$ cat config.mk
export PLATFORM = ihp-sg13g2
export DESIGN_NAME = mux1hot_stream
export DESIGN_NICKNAME = d
export VERILOG_FILES = /design/src/rtl/mux1hot_stream.sv
export SDC_FILE = /design/constraint.sdc
export NUM_CORES = 1
export LEC_CHECK = 0
export BUFFER_PORTS_ARGS = -buffer_cell sg13g2_buf_2
export CAP_MARGIN = 20
export CORE_AREA = 18 18 81 84
export DETAILED_ROUTE_END_ITERATION = 16
export DIE_AREA = 0 0 99 102
export SLEW_MARGIN = 10
export SYNTH_ARGS = -nofsm -noshare
export SYNTH_HDL_FRONTEND = slang
export SYNTH_SLANG_ARGS = --single-unit
export TNS_END_PERCENT = 10
$ cat constraint.sdc
create_clock -name clk -period 0.95 [get_ports clk]
set_input_delay 0.1425 -clock clk [delete_from_list [all_inputs] [get_ports clk]]
set_output_delay 0.1425 -clock clk [all_outputs]
set_load 0.01 [all_outputs]
$ cat src/rtl/mux1hot_stream.sv
// Round-robin N:1 stream mux with a registered single-entry output stage.
// Define MUX1HOT_STREAM_LOCK_EN to add in_last/out_last packet locking.
module mux1hot_stream #(
    parameter int INPUTS = 2,
    parameter int WIDTH  = 1
) (
    input  logic                    clk,
    input  logic                    rst,
    input  logic [WIDTH*INPUTS-1:0] in,
    input  logic [INPUTS-1:0]       in_valid,
    output logic [INPUTS-1:0]       in_ready,
`ifdef MUX1HOT_STREAM_LOCK_EN
    input  logic [INPUTS-1:0]       in_last,
    output logic                    out_last,
`endif
    output logic [WIDTH-1:0]        out,
    output logic                    out_valid,
    input  logic                    out_ready,
    output logic [INPUTS-1:0]       grant
);

    localparam int PW = (INPUTS > 1) ? $clog2(INPUTS) : 1;

    generate
        if (INPUTS < 2 || WIDTH < 1) begin : g_bad_params
            $error("mux1hot_stream: INPUTS must be >= 2 and WIDTH >= 1");
        end
    endgenerate

    logic [PW-1:0]     ptr_q, ptr_d;
    logic [WIDTH-1:0]  out_q, out_d;
    logic              out_valid_q, out_valid_d;
    logic [INPUTS-1:0] arb_grant;
    logic [PW-1:0]     arb_win, win;
    logic              found;
    logic [PW:0]       idx;
    logic [WIDTH-1:0]  sel;
    logic              load, xfer;
    logic [PW-1:0]     ptr_next;

    // Scan in_valid from the pointer, wrapping modulo INPUTS.
    always_comb begin
        arb_grant = '0;
        arb_win   = '0;
        found     = 1'b0;
        idx       = '0;
        for (int k = 0; k < INPUTS; k++) begin
            idx = {1'b0, ptr_q} + (PW+1)'(k);
            if (idx >= (PW+1)'(INPUTS))
                idx = idx - (PW+1)'(INPUTS);
            if (!found && in_valid[idx[PW-1:0]]) begin
                found   = 1'b1;
                arb_win = idx[PW-1:0];
            end
        end
        if (found)
            arb_grant[arb_win] = 1'b1;
    end

`ifdef MUX1HOT_STREAM_LOCK_EN
    logic          lock_q, lock_d;
    logic [PW-1:0] lock_ch_q, lock_ch_d;
    logic          out_last_q, out_last_d;
    logic          sel_last;

    // A locked packet owns the grant even while its producer is idle.
    always_comb begin
        grant = arb_grant;
        win   = arb_win;
        if (lock_q) begin
            grant            = '0;
            grant[lock_ch_q] = 1'b1;
            win              = lock_ch_q;
        end
    end
`else
    always_comb begin
        grant = arb_grant;
        win   = arb_win;
    end
`endif

    always_comb begin
        sel = '0;
        for (int i = 0; i < INPUTS; i++)
            sel = sel | (in[i*WIDTH +: WIDTH] & {WIDTH{grant[i]}});
    end

    assign load     = ~out_valid_q | out_ready;
    assign in_ready = grant & {INPUTS{load & ~rst}};
    assign xfer     = |(in_valid & in_ready);
    assign ptr_next = (win == PW'(INPUTS-1)) ? '0 : win + 1'b1;

    always_comb begin
        out_d       = xfer ? sel : out_q;
        out_valid_d = xfer | (out_valid_q & ~out_ready);
        ptr_d       = ptr_q;
`ifdef MUX1HOT_STREAM_LOCK_EN
        sel_last   = |(in_last & grant);
        out_last_d = xfer ? sel_last : out_last_q;
        lock_d     = lock_q;
        lock_ch_d  = lock_ch_q;
        if (xfer) begin
            if (sel_last) begin
                lock_d = 1'b0;
                ptr_d  = ptr_next;
            end else begin
                lock_d    = 1'b1;
                lock_ch_d = win;
            end
        end
`else
        if (xfer)
            ptr_d = ptr_next;
`endif
    end

    always_ff @(posedge clk) begin
        if (rst) begin
            out_q       <= '0;
            out_valid_q <= 1'b0;
            ptr_q       <= '0;
`ifdef MUX1HOT_STREAM_LOCK_EN
            out_last_q  <= 1'b0;
            lock_q      <= 1'b0;
            lock_ch_q   <= '0;
`endif
        end else begin
            out_q       <= out_d;
            out_valid_q <= out_valid_d;
            ptr_q       <= ptr_d;
`ifdef MUX1HOT_STREAM_LOCK_EN
            out_last_q  <= out_last_d;
            lock_q      <= lock_d;
            lock_ch_q   <= lock_ch_d;
`endif
        end
    end

    assign out       = out_q;
    assign out_valid = out_valid_q;
`ifdef MUX1HOT_STREAM_LOCK_EN
    assign out_last  = out_last_q;
`endif

endmodule

After elaboration in Yosys (flattened, before gate mapping)
Cells that the tools add are included.

Add/subtract/negate cells: 4. $lt $le $gt $ge: 6. Multiplexer cells: 14. Bitwise gates (word level): 12. Reduce and logical (&&, ||, !) cells: 4.

Operator list (count): 1-bit 2-to-1 mux (12); 1-bit by 2-bit less-than comparator with 1-bit output, second input constant (3); 1-bit bitwise AND (4); 2-bit bitwise AND (2); 1-bit inverter (3); 1-bit OR (3); 1-bit by 1-bit adder with 2-bit output, second input constant (1); 1-bit by 2-bit >= comparator with 1-bit output, second input constant (1); 2-bit >= comparator, second input constant (1); 1-bit logical AND (2); 2-bit 2-to-1 mux (1); 2-bit OR reduction (1); 1-bit subtractor, second input constant (2); 1-bit adder, second input constant (1); 1-bit demux with 1-bit select (1); 1-bit >= comparator, second input constant (1); 1-bit zero test (1).

Register bits: 3. Input port bits: 7. Output and inout bits: 6. Word-level logic and storage cells: 43.

Depth between registers and ports, before layout
Gate-level depths: netlist (run 1).

Depth after elaboration: 17. Gate-level depth with buffers: 3.

Worst setup path after synthesis (run 1)
OpenSTA, ideal clock, no wires.

Kind: flip-flop to output port. From: register ptr_q. To: output port in_ready[1]. Arrival time: 506 ps. Required time: 808 ps. Path slack: 301 ps. Cell stages (with the launch flop): 4. Path buffers: 0. Path through: dfrbpq_1 nand2b_1 and2_1 and3_1.

Word-level cells in the longest chain between the ends: 14. Elaborated cells between the ends (all ways): 24. Classes of those cells: add/sub: 3; order compare: 4; mux: 13; bitwise: 1; reduce/logical: 3.

RTL lines: from (decl) (RTL line 30) `logic [PW-1:0] ptr_q, ptr_d;`; from (signal assigned) (RTL line 131) `ptr_q <= ptr_d;`; 1-bit by 2-bit >= comparator with 1-bit output or 1-bit subtractor (tied branches) (RTL line 49, 50); 1-bit 2-to-1 mux (RTL line 49) `if (idx >= (PW+1)'(INPUTS))`; 1-bit 2-to-1 mux (implied by the code) (2 in a row) (RTL line 51) `if (!found && in_valid[idx[PW-1:0]]) begin`; 1-bit 2-to-1 mux (RTL line 51); 1-bit zero test (RTL line 51); 1-bit logical AND (RTL line 51); 1-bit 2-to-1 mux (RTL line 51); 1-bit by 2-bit less-than comparator with 1-bit output (implied by the code) or 1-bit >= comparator (tied branches) (RTL line 57) `arb_grant[arb_win] = 1'b1;`; 1-bit logical AND (implied by the code) (RTL line 57); 1-bit 2-to-1 mux (implied by the code) (RTL line 57); 1-bit demux with 1-bit select (RTL line 57); 2-bit 2-to-1 mux (*) (RTL line 56) `if (found)`; named net grant[1] (RTL line 19) `output logic [INPUTS-1:0] grant`; 2-bit bitwise AND (*) (RTL line 90) `assign in_ready = grant & {INPUTS{load & ~rst}};`; to (decl) (RTL line 11) `output logic [INPUTS-1:0] in_ready,`.

The timed path passes the listed nets; every way through them passes the cells marked *. The select of a mux whose other input is x is not followed.

Worst setup path in the final report (run 1)
From: register ptr_q. To: output port in_ready[1].

Word-level cells in the longest chain between the ends: 14. Elaborated cells between the ends (all ways): 24. Classes of those cells: add/sub: 3; order compare: 4; mux: 13; bitwise: 1; reduce/logical: 3.

RTL lines (RTL line): 1-bit by 2-bit >= comparator with 1-bit output or 1-bit subtractor (tied branches) (49, 50); 1-bit 2-to-1 mux (49); 1-bit 2-to-1 mux (implied by the code) (2 in a row) (51); 1-bit 2-to-1 mux (51); 1-bit zero test (51); 1-bit logical AND (51); 1-bit 2-to-1 mux (51); 1-bit by 2-bit less-than comparator with 1-bit output (implied by the code) or 1-bit >= comparator (tied branches) (57); 1-bit logical AND (implied by the code) (57); 1-bit 2-to-1 mux (implied by the code) (57); 1-bit demux with 1-bit select (57); 2-bit 2-to-1 mux (*) (56); 2-bit bitwise AND (*) (90).

Mark *: on every way between the ends. The rest lies on a longest branch, timed or not. The select of a mux whose other input is x is not followed.

==> reports/metrics.yaml, run 1 <==
antenna_found_initial: 0
p_seq_share_pct: 53.1
final_cells: 44
grt_pass1_vias: 243
multiInputGateArea_um2: 170.6
numCtsBuffers: 3
relSlewSlack_pct: 95.42
post-place-cells: 39
regArea_um2: 148.8
fin_area_um2: 511.7
critPathKind: "flip-flop to primary output"
drv_fanout: 0
finalSetupTns_ps: 0
synthCells: 25
slew_viol_final: 0
syn-cell-area_um2: 346.6
power_leakage_nw: 219.1
ctsRootBufferMaster: "buf_2"
hpwl_um: 783.3
max_cap_viol_count: 0
clock_latency_ps: 140
grt_max_degree: 7
die_h_um: 102
fin_skew_ps: 1.514
grt.overflow.total: 0
cts_max_level: 1
dr_total_vias: 233
fmax_mhz: 1158
gp_congestion: 0.4355
clkTransAtPathRegs_ps: 30
critPathMaxStageDelay_ps: 190
cts_sinks: 3
status: "complete, no violations"
seq_area_frac_synth_pct: 42.41
start_util_pct: 8.643
critPathLaunchType: "flip-flop"
end_kind: "primary output"
yosysWarnings: 1
nets: 52
dieArea_um2: 10100
arrival_ps: 720
min_period_over_period_pct: 90.91
syn_avg_cell_area_um2: 13.86
ir_drop_mv: 0.6046
hp-class: "input port to flip-flop"
synth_seq_cells: 3
taps: 0
grt_pass1_wl_um: 1519
cp_cell_sequence: "nand2b_1, and2_1, and3_1, buf_2"
clk_path_buf_depth: 2
rsz0062_at_grt: "no"
holdBufCountCts: 0
fillers: 307
vias_per_cell: 5.295
area_growth_pct: 47.64
swShare_pct: 21.42
drc: 0
io-pin-count: 13
worstPathMaxFanout: 3
wirelength_um: 949
setup_violations: 0
post-route-min-period_ps: 863.6
drive_gt1_share_pct: 38.64
ant_nets: 0
p_switching_uw: 75.55
core_um2: 4010
crit_required_ps: 810
intPower_uw: 276.9
worst_slew_pin_slew_ps: 114.7
drt_pass1_iterations: 2
cpMaxStageDelayCell: "dfrbpq_2"
reg2reg_slack_ps: 260
powerDensity_nw_per_um2: 689.3
wl_per_cell_um: 21.57
hold_viol_final: 0
first_iter_violations: 32
total_power_uw: 352.7
num_rows: 17
cts_tree: "done"
antenna_cells: 0
numPortBuffers: 12
synth_cell_type_count: 14
placedInstanceArea_um2: 469.9
p_comb_share_pct: 16.4
clkPwrFrac_pct: 30.5
track_usage_pct: 1.491
fin_worst_hold_slack_ps: 120.9
fp.dieW_um: 99
[layout by cell type (no fill, tap or decap), drive strengths merged]
cell,n
buf,16
inv,5
tiehi,3
dfrbpq,3
and2,2
and3,2
a21oi,2
o21ai,2
nor2,2
nand4,2
nand2b,2
nand2,1
nor2b,1
and4,1
[Yosys cell counts]
| cell type | count | area, µm² |
|---|---|---|
| dfrbpq_1 | 3 | 147.0 |
| and2_1 | 2 | 18.14 |
| tiehi | 1 | 7.258 |
| and3_1 | 2 | 25.40 |
| and4_1 | 1 | 14.52 |
| nor2b_1 | 1 | 9.072 |
| inv_1 | 4 | 21.77 |
| nand2_1 | 1 | 7.258 |
| a21oi_1 | 2 | 18.14 |
| nand4_1 | 2 | 21.77 |
| nand2b_2 | 1 | 14.52 |
| nor2_1 | 2 | 14.52 |
| nand2b_1 | 1 | 9.072 |
| o21ai_1 | 2 | 18.14 |
[critical path, delay by kind of cell, from the launching register on]
family	cells	cell delay, ps
simple gates	3	300
buf+inv	1	90
flops	1	190
[through the flow]
step	worst slack (ps)	util, %
floorplan	301.4	-
global placement	211.8	11.72
detailed placement	204.9	11.72
CTS	67.58	12.53
global route	17.81	12.76
finish	86.35	12.76
[power by group through the flow]
stage	clock network, mW	registers (mW)	logic [mW]
detailed placement	0	0.187	0.0570
floorplan	0	0.188	0.0271
global route	0.122	0.188	0.0660
CTS	0.110	0.186	0.0572
finish	0.107	0.187	0.0579
global placement	0	0.187	0.0569
[registers in the layout, summed over array words and instances (netlist names)]
name       cells
out_valid      1
out            1
ptr_q          1
[final cells by class]
class,instances,area share [%]
flip-flops and latches,3,29.08
clock buffers,3,5.319
clock inverters,1,1.064
inverters,4,4.255
repair buffers,13,22.70
tie cells,3,4.255
multi-input cells,17,33.33
[kinds of logic after synthesis]
family          synth area share (%)
compound gates                 10.47
flops                          42.41
other cells                    2.094
simple gates                   38.74
buf+inv                        6.283
[repair_timing]
item,4_1_cts,5_1_grt
gates resized for setup,0,1
setup buffers,0,1
setup endpoints to repair,0,1
endpoints found under the hold margin,0,0
[routing by layer]
metal | global-route usage, % | vias to the layer above | wire (µm)
Metal5 | 0 | - | 0
Metal4 | 0 | 0 | 10
Metal3 | 2.341 | 2 | 471
Metal2 | 3.761 | 112 | 468
Metal1 | - | 119 | -
[path summary, 6_finish.rpt]
kind | from | end | cells after the start
setup / recovery | ptr_q$_SDFFE_PP0P_ | in_ready[1] | 4
hold / removal | rst | out_valid$_SDFF_PP0_ | 2
setup reg to reg | ptr_q$_SDFFE_PP0P_ | out$_SDFFE_PP0P_ | 4
hold reg to reg | ptr_q$_SDFFE_PP0P_ | ptr_q$_SDFFE_PP0P_ | 2
Power figures use the tool's default switching activity.
==> run 2: changes to the inputs <==
==> constraint.sdc (replaced) <==
create_clock -name clk -period 0.98 [get_ports clk]
set_input_delay 0.147 -clock clk [delete_from_list [all_inputs] [get_ports clk]]
set_output_delay 0.147 -clock clk [all_outputs]
set_load 0.01 [all_outputs]
==> run 2 against run 1 <==
Compared with the run above: worst setup slack better by 22 ps; first-iteration DRC count is 9.4% higher; clock-buffer cell count stayed put; global-route usage is 0.052 points lower; via count is 1.7% lower; final cell count is 2.3% lower; combinational power is 5.7% lower; register-to-register slack better by 70 ps; critical path type unchanged; highest routed layer unchanged.
==> reports/metrics.yaml, run 2 (synthesis gave the netlist of run 1 again) <==
fmax_mhz: 1148
hpwl_um: 797  # +1.7%
first_iter_violations: 35  # +9.4%
worst_slew_pin_slew_ps: 102.9  # -11.79 ps
numCtsBuffers: 3  # unchanged
antenna_cells: 0  # unchanged
gr-usage-metal3_pct: 2.192  # -0.15 points
status: "complete, no violations"
rsz0062_at_grt: "no"
arrival_ps: 720  # about the same
die_h_um: 102  # unchanged
antenna_found_initial: 0  # unchanged
grt_pass1_wl_um: 1483  # -2.4%
critPathMaxStageDelay_ps: 190  # about the same
holdBufCountCts: 0  # unchanged
post-route-min-period_ps: 871.2
core_um2: 4010  # unchanged
track_usage_pct: 1.439  # -0.052 points
critPathLaunchType: "flip-flop"
drive_gt1_share_pct: 37.21  # -1.4 points
finalWorstSetupSlack_ps: 108.8  # +22.41 ps
numPortBuffers: 12  # unchanged
io-pin-count: 13  # unchanged
slew_viol_final: 0  # unchanged
max_cap_viol_count: 0  # unchanged
num_rows: 17  # unchanged
clock_latency_ps: 140  # about the same
cts_tree: "done"
placedInstanceArea_um2: 469.9  # unchanged
final_cells: 43  # -2.3%
start_util_pct: 8.643  # unchanged
wl_per_cell_um: 21.30  # -1.2%
area_growth_pct: 45.03
fin_skew_ps: 0.9466  # -0.5674 ps
ant_nets: 0  # unchanged
ctsRootBufferMaster: "buf_2"
gp_congestion: 0.4355  # unchanged
cpMaxStageDelayCell: "dfrbpq_1"
ir_drop_mv: 0.3594  # -41%
cts_sinks: 3  # unchanged
hold_viol_final: 0  # unchanged
final_common_cell: "buf_2"
fp.dieW_um: 99  # unchanged
grt_max_degree: 7  # unchanged
hold_depth: 2  # unchanged
grt.overflow.total: 0  # unchanged
dr_wl_metal4_um: 37  # +270%
hp-class: "input port to flip-flop"
grt_pass1_vias: 229  # -5.8%
metal3_length_um: 449  # -4.7%
grt.busiest_layer: "Metal2"
worstPathMaxFanout: 3  # unchanged
drt-metal2-wl_um: 429  # -8.3%
cts_resized: 0  # unchanged
postCtsSetupRepairBufs: 0  # unchanged
utilization_pct: 12.53  # -0.23 points
dp_slack_ps: 226.9  # +22.02 ps
taps: 0  # unchanged
drc: 0  # unchanged
cts_max_level: 1  # unchanged
powerDensity_nw_per_um2: 672.9  # -2.4%
drv_fanout: 0  # unchanged
crit_required_ps: 830  # +20 ps
use_metal4_pct: 0  # unchanged
fin_area_um2: 502.6  # -1.8%
setup_violations: 0  # unchanged
vias_per_cell: 5.326  # +0.57%
layout_common_cells: "15 x buf_2, 5 x inv_1, 3 x dfrbpq_1, 3 x tiehi"
clk_path_buf_depth: 2  # unchanged
finalSetupTns_ps: 0  # unchanged
post-place-cells: 39  # unchanged
min_period_over_period_pct: 88.90
critPathKind: "flip-flop to primary output"
relSlewSlack_pct: 95.89  # +0.47 points
dr_total_vias: 229  # -1.7%
dieArea_um2: 10100  # unchanged
drt_pass1_iterations: 4  # +2
wirelength_um: 916  # -3.5%
power_leakage_nw: 220.1  # +0.46%
grt_use_metal2_pct: 3.714  # -0.047 points
cp_cell_sequence: "nand2b_1, and2_1, and3_1, buf_2"
ff2ff_path_depth: 3  # -1
nets: 51  # -1.9%
clkTransAtPathRegs_ps: 30  # about the same
end_kind: "primary output"
[run 2: cell types whose count changed in the layout (fill, tap and decap cells not counted)]
cell,before,now
buf_1,1,0
dfrbpq_1,2,3
dfrbpq_2,1,0
[run 2: path summary, 6_finish.rpt]
check	start	end	slack, ps
worst max register to register	out_valid$_SDFF_PP0_	out$_SDFFE_PP0P_	330
worst min register to register	ptr_q$_SDFFE_PP0P_	ptr_q$_SDFFE_PP0P_	300
worst max-delay path	ptr_q$_SDFFE_PP0P_	in_ready[1]	110
worst min-delay path	rst	out_valid$_SDFF_PP0_	130
[run 2: through the flow]
stage	total power, mW	hold slack [ps]
after floorplan	0.2084	199.7
after global placement	0.2366	270.3
after detailed placement	0.2367	275.1
after CTS	0.3426	128.3
after global routing	0.3563	127.6
final	0.3382	129.8
[run 2: final cells by class]
type,count,area (µm²)
clock buffers,3,27.22
clock inverters,1,5.443
fillers,306,3507
inverters,4,21.77
multi-input cells,17,170.6
flip-flops and latches,3,147.0
tie cells,3,21.77
repair buffers,12,108.9
[run 2: critical path, delay by kind of cell, from the launching register on]
| kind | cells | cell delay (ps) |
|---|---|---|
| buf+inv | 1 | 90 |
| flops | 1 | 190 |
| simple gates | 3 | 310 |
[run 2: metal layers]
layer   vias up  share of wire (%)
Metal3        6                 49
Metal2      106                 47
Metal5        -                  0
Metal1      117                  -
Metal4        0                4.0
[run 2: where the power goes]
part	internal, mW	switching (mW)
registers	0.176	0.00362
logic	0.0275	0.0271
clock network	0.0627	0.0408
